[src/rtl/mc_pkg.sv]
// Shared encodings for the multi-cycle sequencer: FSM states, opcode/funct values,
// datapath select codes and the decoded instruction class.
package mc_pkg;

  typedef enum logic [2:0] {
    StIf   = 3'd0,
    StId   = 3'd1,
    StExe  = 3'd2,
    StMem  = 3'd3,
    StWb   = 3'd4,
    StHalt = 3'd5
  } state_e;

  localparam logic [5:0] OpRtype = 6'b000000;
  localparam logic [5:0] OpAddi  = 6'b001000;
  localparam logic [5:0] OpOri   = 6'b001101;
  localparam logic [5:0] OpLw    = 6'b100011;
  localparam logic [5:0] OpSw    = 6'b101011;
  localparam logic [5:0] OpBeq   = 6'b000100;
  localparam logic [5:0] OpBne   = 6'b000101;
  localparam logic [5:0] OpJ     = 6'b000010;
  localparam logic [5:0] OpHalt  = 6'b111111;

  localparam logic [5:0] FnAdd = 6'b100000;
  localparam logic [5:0] FnSub = 6'b100010;
  localparam logic [5:0] FnAnd = 6'b100100;
  localparam logic [5:0] FnOr  = 6'b100101;
  localparam logic [5:0] FnSlt = 6'b101010;

  localparam logic [2:0] AluAdd = 3'd0;
  localparam logic [2:0] AluSub = 3'd1;
  localparam logic [2:0] AluAnd = 3'd2;
  localparam logic [2:0] AluOr  = 3'd3;
  localparam logic [2:0] AluSlt = 3'd4;

  localparam logic [1:0] PcAlu   = 2'd0;
  localparam logic [1:0] PcCache = 2'd1;
  localparam logic [1:0] PcJump  = 2'd2;

  localparam logic [1:0] SrcBReg   = 2'd0;
  localparam logic [1:0] SrcBFour  = 2'd1;
  localparam logic [1:0] SrcBImm   = 2'd2;
  localparam logic [1:0] SrcBImmSh = 2'd3;

  typedef struct packed {
    logic rtype;
    logic imm_arith;
    logic is_ori;
    logic load;
    logic store;
    logic branch;
    logic is_bne;
    logic jump;
    logic halt;
    logic illegal;
  } insn_class_t;

endpackage

[src/rtl/mc_decode.sv]
// Combinational opcode/funct decode into an instruction class and the R-type ALU operation.
module mc_decode
  import mc_pkg::*;
(
  input  logic [5:0]  opcode,
  input  logic [5:0]  funct,
  output insn_class_t cls,
  output logic [2:0]  rtype_op
);

  always_comb begin
    cls = '0;
    case (opcode)
      OpRtype: cls.rtype = 1'b1;
      OpAddi:  cls.imm_arith = 1'b1;
      OpOri: begin
        cls.imm_arith = 1'b1;
        cls.is_ori    = 1'b1;
      end
      OpLw:    cls.load = 1'b1;
      OpSw:    cls.store = 1'b1;
      OpBeq:   cls.branch = 1'b1;
      OpBne: begin
        cls.branch = 1'b1;
        cls.is_bne = 1'b1;
      end
      OpJ:     cls.jump = 1'b1;
      OpHalt:  cls.halt = 1'b1;
      default: cls.illegal = 1'b1;
    endcase
  end

  // Unrecognised funct codes fall back to add.
  always_comb begin
    case (funct)
      FnSub:   rtype_op = AluSub;
      FnAnd:   rtype_op = AluAnd;
      FnOr:    rtype_op = AluOr;
      FnSlt:   rtype_op = AluSlt;
      default: rtype_op = AluAdd;
    endcase
  end

endmodule

[src/rtl/mc_ctrl.sv]
// Multi-cycle IF/ID/EXE/MEM/WB sequencer with a memory-handshake watchdog that halts
// the core when a strobe is held too long without mem_ready.
module mc_ctrl
  import mc_pkg::*;
#(
  parameter int unsigned WAIT_MAX = 15
) (
  input  logic       clk,
  input  logic       rst,
  input  logic [5:0] opcode,
  input  logic [5:0] funct,
  input  logic       zero,
  input  logic       mem_ready,
  output logic       ir_we,
  output logic       ab_we,
  output logic       alu_cache_we,
  output logic       mdr_we,
  output logic       pc_we,
  output logic       reg_we,
  output logic [1:0] pc_src,
  output logic       alu_src_a,
  output logic [1:0] alu_src_b,
  output logic [2:0] alu_op,
  output logic       reg_dst,
  output logic       mem_to_reg,
  output logic       mem_rd,
  output logic       mem_wr,
  output logic       illegal_op,
  output logic       halted,
  output logic       mem_fault,
  output logic [2:0] state
);

  localparam int unsigned WdW = $clog2(WAIT_MAX + 1);

  state_e         state_q, state_d;
  logic [WdW-1:0] wdog_q, wdog_d, wdog_inc;
  logic           halted_q, fault_q;
  logic           timeout, strobe;
  insn_class_t    cls;
  logic [2:0]     rtype_op;

  mc_decode u_decode (
    .opcode   (opcode),
    .funct    (funct),
    .cls      (cls),
    .rtype_op (rtype_op)
  );

  assign wdog_inc = wdog_q + 1'b1;

  always_comb begin
    state_d      = state_q;
    ir_we        = 1'b0;
    ab_we        = 1'b0;
    alu_cache_we = 1'b0;
    mdr_we       = 1'b0;
    pc_we        = 1'b0;
    reg_we       = 1'b0;
    pc_src       = PcAlu;
    alu_src_a    = 1'b0;
    alu_src_b    = SrcBReg;
    alu_op       = AluAdd;
    reg_dst      = 1'b0;
    mem_to_reg   = 1'b0;
    mem_rd       = 1'b0;
    mem_wr       = 1'b0;
    illegal_op   = 1'b0;
    timeout      = 1'b0;
    // Outputs are held quiet while reset is asserted so strobes drop immediately.
    if (!rst) begin
      case (state_q)
        StIf: begin
          mem_rd    = 1'b1;
          alu_src_b = SrcBFour;
          if (mem_ready) begin
            ir_we   = 1'b1;
            pc_we   = 1'b1;
            state_d = StId;
          end
        end
        StId: begin
          ab_we        = 1'b1;
          alu_cache_we = 1'b1;
          alu_src_b    = SrcBImmSh;
          if (cls.halt) begin
            state_d = StHalt;
          end else if (cls.illegal) begin
            illegal_op = 1'b1;
            state_d    = StIf;
          end else begin
            state_d = StExe;
          end
        end
        StExe: begin
          state_d = StIf;
          if (cls.rtype) begin
            alu_src_a    = 1'b1;
            alu_op       = rtype_op;
            alu_cache_we = 1'b1;
            state_d      = StWb;
          end else if (cls.imm_arith) begin
            alu_src_a    = 1'b1;
            alu_src_b    = SrcBImm;
            alu_op       = cls.is_ori ? AluOr : AluAdd;
            alu_cache_we = 1'b1;
            state_d      = StWb;
          end else if (cls.load || cls.store) begin
            alu_src_a    = 1'b1;
            alu_src_b    = SrcBImm;
            alu_cache_we = 1'b1;
            state_d      = StMem;
          end else if (cls.branch) begin
            alu_src_a = 1'b1;
            alu_op    = AluSub;
            pc_src    = PcCache;
            pc_we     = cls.is_bne ? !zero : zero;
          end else if (cls.jump) begin
            pc_we  = 1'b1;
            pc_src = PcJump;
          end
        end
        StMem: begin
          state_d = StIf;
          if (cls.load) begin
            mem_rd  = 1'b1;
            state_d = StMem;
            if (mem_ready) begin
              mdr_we  = 1'b1;
              state_d = StWb;
            end
          end else if (cls.store) begin
            mem_wr  = 1'b1;
            state_d = mem_ready ? StIf : StMem;
          end
        end
        StWb: begin
          reg_we     = 1'b1;
          reg_dst    = cls.rtype;
          mem_to_reg = cls.load;
          state_d    = StIf;
        end
        StHalt: state_d = StHalt;
        default: state_d = StIf;
      endcase
    end
    strobe = mem_rd || mem_wr;
    if (strobe && !mem_ready && (wdog_inc == WdW'(WAIT_MAX))) begin
      timeout = 1'b1;
      state_d = StHalt;
    end
    if ((state_d != state_q) || mem_ready) begin
      wdog_d = '0;
    end else if (strobe) begin
      wdog_d = wdog_inc;
    end else begin
      wdog_d = wdog_q;
    end
  end

  always_ff @(posedge clk or posedge rst) begin
    if (rst) begin
      state_q  <= StIf;
      wdog_q   <= '0;
      halted_q <= 1'b0;
      fault_q  <= 1'b0;
    end else begin
      state_q  <= state_d;
      wdog_q   <= wdog_d;
      halted_q <= halted_q || (state_d == StHalt);
      fault_q  <= fault_q || timeout;
    end
  end

  assign halted    = halted_q;
  assign mem_fault = fault_q;
  assign state     = state_q;

endmodule

[config.mk]
export PLATFORM = ihp-sg13g2
export DESIGN_NAME = mc_ctrl
export DESIGN_NICKNAME = d
export VERILOG_FILES = /design/src/rtl/mc_pkg.sv /design/src/rtl/mc_decode.sv /design/src/rtl/mc_ctrl.sv
export SDC_FILE = /design/constraint.sdc
export NUM_CORES = 1
export LEC_CHECK = 0
export ABC_AREA = 1
export BUFFER_PORTS_ARGS = -buffer_cell sg13g2_buf_2
export CAP_MARGIN = 10
export CELL_PAD_IN_SITES_DETAIL_PLACEMENT = 1
export CELL_PAD_IN_SITES_GLOBAL_PLACEMENT = 2
export CORE_ASPECT_RATIO = 1.2
export CORE_MARGIN = 22
export CORE_UTILIZATION = 28
export CTS_CLUSTER_DIAMETER = 100
export DETAILED_ROUTE_END_ITERATION = 6
export HOLD_SLACK_MARGIN = 0.05
export PLACE_DENSITY_LB_ADDON = 0.15
export SETUP_SLACK_MARGIN = 0.15
export SLEW_MARGIN = 20
export SYNTH_ARGS = -nofsm -noshare
export SYNTH_HDL_FRONTEND = slang
export SYNTH_SLANG_ARGS = --single-unit
[constraint.sdc]
create_clock -name clk -period 1.45 [get_ports clk]
set_input_delay 0.145 -clock clk [delete_from_list [all_inputs] [get_ports clk]]
set_output_delay 0.145 -clock clk [all_outputs]
set_load 0.01 [all_outputs]
==> results.json, run 1 <==
{
  "vdd_drop_max_v": 0.007342,
  "power.switching_mw": 0.1676,
  "initial_core_util": 0.2919,
  "num_vias": 1140,
  "max_freq_mhz": 790.9,
  "status": "completed",
  "post_drt_wl_per_cell_um": 22.84,
  "grt_pass1_wl_um": 7632,
  "postCtsHoldBufs": 0,
  "fp.dieH_um": 130.3,
  "dp_hpwl_um": 4253,
  "drc": 0,
  "p_int_mw": 0.5110,
  "cts_sinks": 9,
  "cts_buffer_depth": 2,
  "synth_area_leaders": "dfrbpq_1 (25%), nand2_1 (15%), nor2_1 (10%), nand2_2 (8.2%), nand3_1 (6.3%)",
  "maxSlewViolCount": 0,
  "sw_frac_of_total": 0.2469,
  "worstRegToRegCells": 10,
  "synth.yosys.seq_area_share": 0.2539,
  "clkLatencyLatePin_ps": 170,
  "dr_wl_metal3_um": 2085,
  "synth_flop_cell": "dfrbpq_1",
  "p_seq_frac": 0.543,
  "syn_to_final_growth_pct": 32.60,
  "die-area_um2": 15100,
  "synth_warnings": 1,
  "track_usage": 0.04441,
  "whs_ps": 239.0,
  "fp.coreArea_um2": 5948,
  "relSlewSlack": 0.8980,
  "power_frac_clock": 0.200,
  "synth_common_cells": "nand2_1 (36), nor2_1 (24), inv_1 (18)",
  "critical_path_class": "flop to flop",
  "setup_viol": 0,
  "cts_tree": "built",
  "drtPass1Iterations": 4,
  "row_count": 22,
  "power.leakage_nw": 212.3,
  "p_per_area_nw_per_um2": 294.8,
  "cts_root_buffer": "buf_4",
  "drive_gt1_frac": 0.3653,
  "grt_remaining_overflow": 0,
  "viasPerCell": 5.205,
  "ios": 40,
  "die_w_um": 115.9,
  "synth.avg_cell_area_um2": 10.92,
  "yosysTopAreaCellShare": 0.2539,
  "worstMarginPinSlew_ps": 255.8,
  "grt_max_degree": 9,
  "cts.htree.levels": 1,
  "worstReg2RegStart": "state[0]",
  "grt_pass1_vias": 1183,
  "regToRegEndpoint": "wdog_q[3]",
  "hp-class": "input port to async pin",
  "crit_fanout": 6,
  "tap_cells": 0,
  "drv_cap": 0,
  "critPathLaunchType": "flop",
  "combPwrFrac": 0.256,
  "synth_top_area_cell": "dfrbpq_1",
  "worstPathArrival_ps": 1300,
  "tns_ps": 0,
  "skew_ps": 4.159,
  "nets": 236,
  "drt_iter0_markers": 34,
  "ys_ff_latch": 9,
  "fanout_violations": 0,
  "finalWeightedCongestion": 0.5259,
  "fill_cells": 499,
  "antenna_found_initial": 0,
  "port_buffers": 39,
  "syn-num-nets": 175,
  "layout_min_cycle_time_ps": 1264,
  "hold_viol_final": 0,
  "cp-startpoint": "state[0]",
  "synth_cell_types": 23,
  "wl_metal2_um": 2896,
  "rrSetupSlack_ps": 190,
  "crit_end": "wdog_q[3]",
  "routed_wl_um": 5003,
  "synthCells": 159,
  "antenna_left": 0,
  "antennaDiodeCount": 0,
  "dr_wl_metal4_um": 21,
  "synthesis.area_um2": 1736,
  "fin_crit_sh": 0.8720,
  "end_kind": "flop",
  "numCtsBuffers": 3,
  "rsz0062_at_grt": "true",
  "synth.most_common_cell": "nand2_1",
  "worstPathRequired_ps": 1480,
  "clk_pin_slew_ps": 40
}
-- layout by cell type (no fill, tap or decap) --
| master | n |
|---|---|
| a21oi_1 | 2 |
| a21oi_2 | 1 |
| and2_1 | 1 |
| buf_1 | 15 |
| buf_2 | 42 |
| buf_4 | 3 |
| dfrbpq_1 | 6 |
| dfrbpq_2 | 3 |
| inv_1 | 18 |
| inv_2 | 2 |
| inv_4 | 3 |
| nand2_1 | 34 |
| nand2_2 | 15 |
| nand2b_1 | 5 |
| nand2b_2 | 1 |
| nand3_1 | 12 |
| nand3b_1 | 1 |
| nor2_1 | 22 |
| nor2_2 | 4 |
| nor2b_1 | 2 |
| nor2b_2 | 1 |
| nor3_1 | 10 |
| nor3_2 | 4 |
| nor4_2 | 1 |
| o21ai_1 | 5 |
| xnor2_1 | 6 |
-- stage by stage --
| step | cells | utilization | setup WS, ps | power, mW | area [µm²] |
|---|---|---|---|---|---|
| 2_1_floorplan | 159 | - | 260.4 | 0.4635 | 1736 |
| 3_5_place_dp | 202 | 0.3536 | 84.72 | 0.5336 | 2103 |
| 5_1_grt | 219 | 0.3871 | 95.53 | 0.7130 | 2302 |
| 4_1_cts | 208 | 0.3673 | 159.9 | 0.6759 | 2185 |
| 3_3_place_gp | 202 | 0.3536 | 101.8 | 0.5320 | 2103 |
| 6_report | 219 | 0.3871 | 185.6 | 0.6789 | 2302 |
-- area by class of cell --
class	instances	area (µm²)	share of cell area
Clock inverter	1	5.443	0.002364
Inverter	22	139.7	0.06068
Timing Repair Buffer	57	489.9	0.2128
Sequential cell	9	446.3	0.1939
Multi-Input combinational cell	127	1178	0.5114
Clock buffer	3	43.55	0.01891
-- critical path, stage by stage, from the launching register on --
cell and delay (ps):
dfrbpq_2 240, inv_4 50, nand3_1 50, nand2b_2 100, nand3_1 120, buf_1 110
a21oi_2 80, nand2_2 70, nand2_1 40, nand3_1 150, nor3_1 120
-- state kept, by name (all words and copies together) (netlist names) --
name       count
mem_fault      1
halted         1
state          3
wdog_q         4
-- worst min-delay path by stage --
stage               startpoint  endpoint  cells past startpoint
floorplan               halted    halted                      1
global placement        halted    halted                      1
detailed placement      halted    halted                      1
CTS                        rst  state[2]                      2
global route               rst  state[2]                      2
finish                     rst  state[2]                      2
-- what timing repair did --
| action | in CTS | in global routing |
|---|---|---|
| setup buffers | 2 | 11 |
| pin swaps | 2 | 5 |
| resized for setup | 6 | 7 |
| endpoints found under the setup margin | 7 | 10 |
-- power groups by stage --
stage / clock network, mW / registers [mW] / logic, mW
final: 0.136 / 0.369 / 0.174
after global routing: 0.149 / 0.371 / 0.193
after CTS: 0.140 / 0.369 / 0.167
after detailed placement: 0 / 0.370 / 0.163
after global placement: 0 / 0.370 / 0.162
after floorplan: 0 / 0.374 / 0.0891
-- layer usage --
layer   up-vias  track usage  part of all wire
Metal4        0            0            0.0042
Metal3        4      0.06494              0.42
Metal1      626            -                 -
Metal5        -            0                 0
Metal2      510       0.1198              0.58
-- cells by family after synthesis --
group           after synthesis  share of synthesized area
simple gates                113                     0.5601
buf+inv                      23                    0.09091
compound gates                8                    0.04493
xor+xnor                      6                    0.05016
flops                         9                     0.2539
No activity file was read; power rests on OpenSTA's default activity.
==> inputs of run 2 (changes only) <==
--- a/config.mk
+++ b/config.mk
@@ -10,7 +10,7 @@
 export CAP_MARGIN = 10
 export CELL_PAD_IN_SITES_DETAIL_PLACEMENT = 1
 export CELL_PAD_IN_SITES_GLOBAL_PLACEMENT = 2
-export CORE_ASPECT_RATIO = 1.2
+export CORE_ASPECT_RATIO = 0.7
 export CORE_MARGIN = 22
 export CORE_UTILIZATION = 28
 export CTS_CLUSTER_DIAMETER = 100
==> run 2 against run 1 <==
  * Clock skew down 2.6 ps
  * First-iteration DRC count down 12%
  * Die area up 0.54%
  * Critical endpoint is now alu_op[2]
  * Highest routed layer unchanged
==> results.json, run 2 (same netlist as run 1, synthesis figures left out) <==
{
  "status": "completed",
  "critPathLaunchType": "flop",
  "numCtsBuffers": 3,
  "drv_cap": 0,
  "grt_remaining_overflow": 0,
  "clkLatencyLatePin_ps": 170,
  "finalWeightedCongestion": 0.5505,
  "drtPass1Iterations": 4,
  "grt_max_degree": 9,
  "antennaDiodeCount": 0,
  "tns_ps": 0,
  "fp.coreArea_um2": 6015,
  "port_buffers": 39,
  "fin_cells": 231,
  "worstPathArrival_ps": 1180,
  "wl_metal2_um": 2578,
  "setup_viol": 0,
  "row_count": 17,
  "regMostFlops": "wdog_q",
  "syn_to_final_growth_pct": 40.86,
  "relSlewSlack": 0.8968,
  "crit_fanout": 3,
  "p_int_mw": 0.5199,
  "worstReg2RegStart": "state[1]",
  "worstMarginPinSlew_ps": 258.9,
  "dpl_cell_area_um2": 2125,
  "die-area_um2": 15180,
  "worstPathRequired_ps": 1310,
  "max_freq_mhz": 754.4,
  "grt_pass1_wl_um": 8006,
  "nets": 248,
  "power_mw": 0.6946,
  "hold_viol_final": 0,
  "whs_ps": 246.7,
  "largest_reg_flops": 4,
  "place_inst": 205,
  "cp-startpoint": "state[1]",
  "final_common_cell": "buf_2",
  "clk_pin_slew_ps": 40,
  "critical_path_class": "flop to output port",
  "combPwrFrac": 0.279,
  "power.switching_mw": 0.1745,
  "end_kind": "output port",
  "viasPerCell": 5.074,
  "vdd_drop_max_v": 0.002682,
  "cts_root_buffer": "buf_4",
  "fin_crit_sh": 0.9142,
  "layout_min_cycle_time_ps": 1326,
  "num_vias": 1172,
  "initial_core_util": 0.2887,
  "power.leakage_nw": 208.6,
  "crit_chain": "inv_4 -> nor2_2 -> inv_2 -> nor3_2 -> buf_2 -> buf_1 -> buf_1 -> nand2_2 -> nor4_2 -> buf_2",
  "fp.dieH_um": 109.9,
  "skew_ps": 1.604,
  "fanout_violations": 0,
  "sw_frac_of_total": 0.2512,
  "slowest_stage": "dfrbpq_2",
  "p_seq_frac": 0.529,
  "power_frac_clock": 0.193,
  "drc": 0,
  "cts.htree.levels": 1,
  "ios": 40,
  "routed_wl_um": 5316,
  "dp_hpwl_um": 4386,
  "hp-class": "input port to async pin",
  "critPathMaxStageDelay_ps": 200,
  "antenna_left": 0,
  "track_usage": 0.04627,
  "drive_gt1_frac": 0.3939,
  "postCtsHoldBufs": 0,
  "critPathBufInv": 6,
  "cts_tree": "built",
  "post_drt_wl_per_cell_um": 23.01,
  "maxSlewViolCount": 0,
  "dr_wl_metal3_um": 2734,
  "rsz0062_at_grt": "true",
  "cts_sinks": 9,
  "tap_cells": 0,
  "grt_pass1_vias": 1283,
  "antenna_found_initial": 0,
  "drt_iter0_markers": 30,
  "final_cell_area_um2": 2446,
  "p_per_area_nw_per_um2": 284.0,
  "cts_buffer_depth": 2,
  "die_w_um": 138.1,
  "critPathTopFamily": "buffers and inverters",
  "dr_wl_metal4_um": 3,
  "final_cell_mix": "buf_2 (42), nand2_1 (31), buf_1 (26)"
}
run 2: cell type report:
type	instances	area [µm²]
repair buffers	69	584.2
inverters	22	137.9
multi-input cells	127	1228
clock inverters	1	5.443
flip-flops and latches	9	446.3
clock buffers	3	43.55
fillers	491	3569
run 2: per-layer routing:
layer,track usage,share of wire
Metal2,0.09787,0.48
Metal3,0.08788,0.51
Metal4,0,0.00056
Metal5,0,0
run 2: worst paths after layout:
check                             to  slack [ps]  depth (start not counted)
min reg2reg                mem_fault         280                          1
max reg2reg                wdog_q[2]         190                         12
max                        alu_op[2]         120                         10
max in group asynchronous  wdog_q[0]         910                          3
min                         state[2]         250                          2
min in group clk           mem_fault         280                          1
run 2: power groups by stage:
stage	sequential [mW]	combinational, mW	clock (mW)
after floorplan	0.374	0.0891	0
after global placement	0.368	0.169	0
after detailed placement	0.369	0.170	0
after CTS	0.365	0.174	0.138
after global routing	0.368	0.216	0.150
final	0.367	0.194	0.134
run 2: repair_timing:
item	in CTS	in global routing
setup endpoints to repair	7	11
resized for setup	6	17
pin swaps	0	15
gates cloned	0	0
setup buffers	2	20
run 2: metrics by stage:
stage	setup WS [ps]	utilization
2_1_floorplan	260.4	-
3_3_place_gp	121.8	0.3532
3_5_place_dp	64.37	0.3532
4_1_cts	139.9	0.3689
5_1_grt	37.07	0.4066
6_report	124.4	0.4066
==> inputs of run 3 (changes only) <==
--- a/config.mk
+++ b/config.mk
@@ -6,15 +6,14 @@
 export NUM_CORES = 1
 export LEC_CHECK = 0
 export ABC_AREA = 1
-export BUFFER_PORTS_ARGS = -buffer_cell sg13g2_buf_2
 export CAP_MARGIN = 10
 export CELL_PAD_IN_SITES_DETAIL_PLACEMENT = 1
 export CELL_PAD_IN_SITES_GLOBAL_PLACEMENT = 2
-export CORE_ASPECT_RATIO = 0.7
 export CORE_MARGIN = 22
-export CORE_UTILIZATION = 28
+export CORE_UTILIZATION = 34
 export CTS_CLUSTER_DIAMETER = 100
 export DETAILED_ROUTE_END_ITERATION = 6
+export DONT_BUFFER_PORTS = 1
 export HOLD_SLACK_MARGIN = 0.05
 export PLACE_DENSITY_LB_ADDON = 0.15
 export SETUP_SLACK_MARGIN = 0.15
==> run 3 against run 2 <==
  * First-iteration DRC count rose by 73%
  * Cell count decreased by 21%
  * Flip-flop and latch count unchanged
  * Critical path depth stayed put
  * Worst hold slack got worse by 110 ps
  * Total power shrank 7.6%
  * Utilization increased by 0.63 points
  * Design area down 18%
  * Sequential power rose by 1%
  * Highest routed layer unchanged
==> results.json, run 3 (same netlist as run 1, synthesis figures left out) <==
{
  "cp-startpoint": "state[0]",
  "rsz0062_at_grt": "true",
  "grt_max_degree": 10,
  "hold_viol_final": 0,
  "fin_crit_sh": 0.8941,
  "crit_fanout": 5,
  "regMostFlops": "wdog_q",
  "largest_reg_flops": 4,
  "cts_sinks": 9,
  "grt_pass1_wl_um": 7034,
  "fanout_violations": 0,
  "drtPass1Iterations": 4,
  "crit_end": "wdog_q[1]",
  "antenna_left": 0,
  "layout_min_cycle_time_ps": 1297,
  "die_w_um": 115.5,
  "cts_tree": "built",
  "antennaDiodeCount": 0,
  "setup_viol": 0,
  "drc": 0,
  "routed_wl_um": 4689,
  "drive_gt1_frac": 0.2308,
  "antenna_found_initial": 0,
  "worstPathArrival_ps": 1330,
  "syn_to_final_growth_pct": 14.94,
  "drv_cap": 0,
  "track_usage": 0.04722,
  "worstReg2RegStart": "state[0]",
  "critPathLaunchType": "flop",
  "clkLatencyLatePin_ps": 170,
  "tns_ps": 0,
  "worstRegToRegCells": 10,
  "grt_remaining_overflow": 0,
  "hp-class": "input port to async pin",
  "cts_root_buffer": "buf_4",
  "post_drt_wl_per_cell_um": 25.76,
  "p_per_area_nw_per_um2": 321.7,
  "rrSetupSlack_ps": 150,
  "tap_cells": 0,
  "fp.coreArea_um2": 4834,
  "cts_buffer_depth": 2,
  "worstPathRequired_ps": 1490,
  "power.leakage_nw": 163.7,
  "viasPerCell": 5.478,
  "regToRegEndpoint": "wdog_q[1]",
  "final_common_cell": "nand2_1",
  "drt_iter0_markers": 52,
  "final_cell_mix": "nand2_1 (34), nor2_1 (23), inv_1 (18), buf_1 (18), nand2_2 (15)",
  "relSlewSlack": 0.8980,
  "dp_hpwl_um": 3938,
  "maxSlewViolCount": 0,
  "max_freq_mhz": 771.3,
  "dpl_cell_area_um2": 1778,
  "fp.dieH_um": 115.5,
  "die-area_um2": 13330,
  "end_kind": "flop",
  "num_vias": 997,
  "cts.htree.levels": 1,
  "row_count": 18,
  "grt_pass1_vias": 1100,
  "worstMarginPinSlew_ps": 255.9,
  "status": "completed",
  "initial_core_util": 0.3592,
  "nets": 199,
  "critical_path_class": "flop to flop",
  "skew_ps": 2.741,
  "port_buffers": 0,
  "postCtsHoldBufs": 0,
  "finalWeightedCongestion": 0.5582,
  "clk_pin_slew_ps": 40,
  "final_cell_area_um2": 1996,
  "numCtsBuffers": 3,
  "ios": 40,
  "vdd_drop_max_v": 0.01850,
  "power_mw": 0.6420
}
[run 3: power breakdown]
group          internal, mW  total (mW)  switching (mW)
logic                0.0534       0.138          0.0848
registers             0.360       0.371          0.0117
clock network        0.0778       0.132          0.0544
total                 0.491       0.642           0.151
[run 3: cell type report]
| class | count | area, µm² |
|---|---|---|
| fillers | 394 | 2838 |
| multi-input cells | 127 | 1196 |
| flip-flops and latches | 9 | 446.3 |
| repair buffers | 20 | 168.7 |
| inverters | 22 | 136.1 |
| clock buffers | 3 | 43.55 |
| clock inverters | 1 | 5.443 |
[run 3: worst min-delay path by stage]
stage	startpoint	slack, ps	endpoint
2_1_floorplan	halted	290	halted
3_3_place_gp	rst	310	wdog_q[0]
3_5_place_dp	rst	310	wdog_q[3]
4_1_cts	rst	130	wdog_q[3]
5_1_grt	rst	140	wdog_q[0]
6_report	rst	130	wdog_q[3]
[run 3: timing repair]
item | in CTS | in global routing
resized for setup | 5 | 8
pin swaps | 2 | 15
endpoints found under the setup margin | 6 | 6
setup buffers | 2 | 9
[run 3: worst max-delay path: stages (launching register included)]
cell	delay [ps]
dfrbpq_2	210
inv_2	60
nand3_1	60
nand2b_2	100
nand3_1	200
a21oi_2	120
nand2_2	70
nand2_1	50
nand3_1	100
buf_4	120
nor3_2	90
[run 3: per-stage QoR]
| stage | std cells | utilization | setup WS, ps | hold slack (ps) |
|---|---|---|---|---|
| final | 182 | 0.4129 | 153.5 | 133.6 |
| after global routing | 182 | 0.4129 | 32.15 | 135.1 |
| after CTS | 173 | 0.3896 | 150.8 | 134.7 |
| after detailed placement | 167 | 0.3679 | 121.2 | 306.8 |
| after global placement | 167 | 0.3679 | 131.2 | 305.2 |
| after floorplan | 159 | - | 260.4 | 289.1 |
[run 3: metal layers]
layer / global-route usage / wire [µm] / vias to the layer above
Metal5: 0 / 0 / -
Metal3: 0.08523 / 2308 / 5
Metal4: 0 / 10 / 0
Metal1: - / - / 548
Metal2: 0.1057 / 2370 / 444
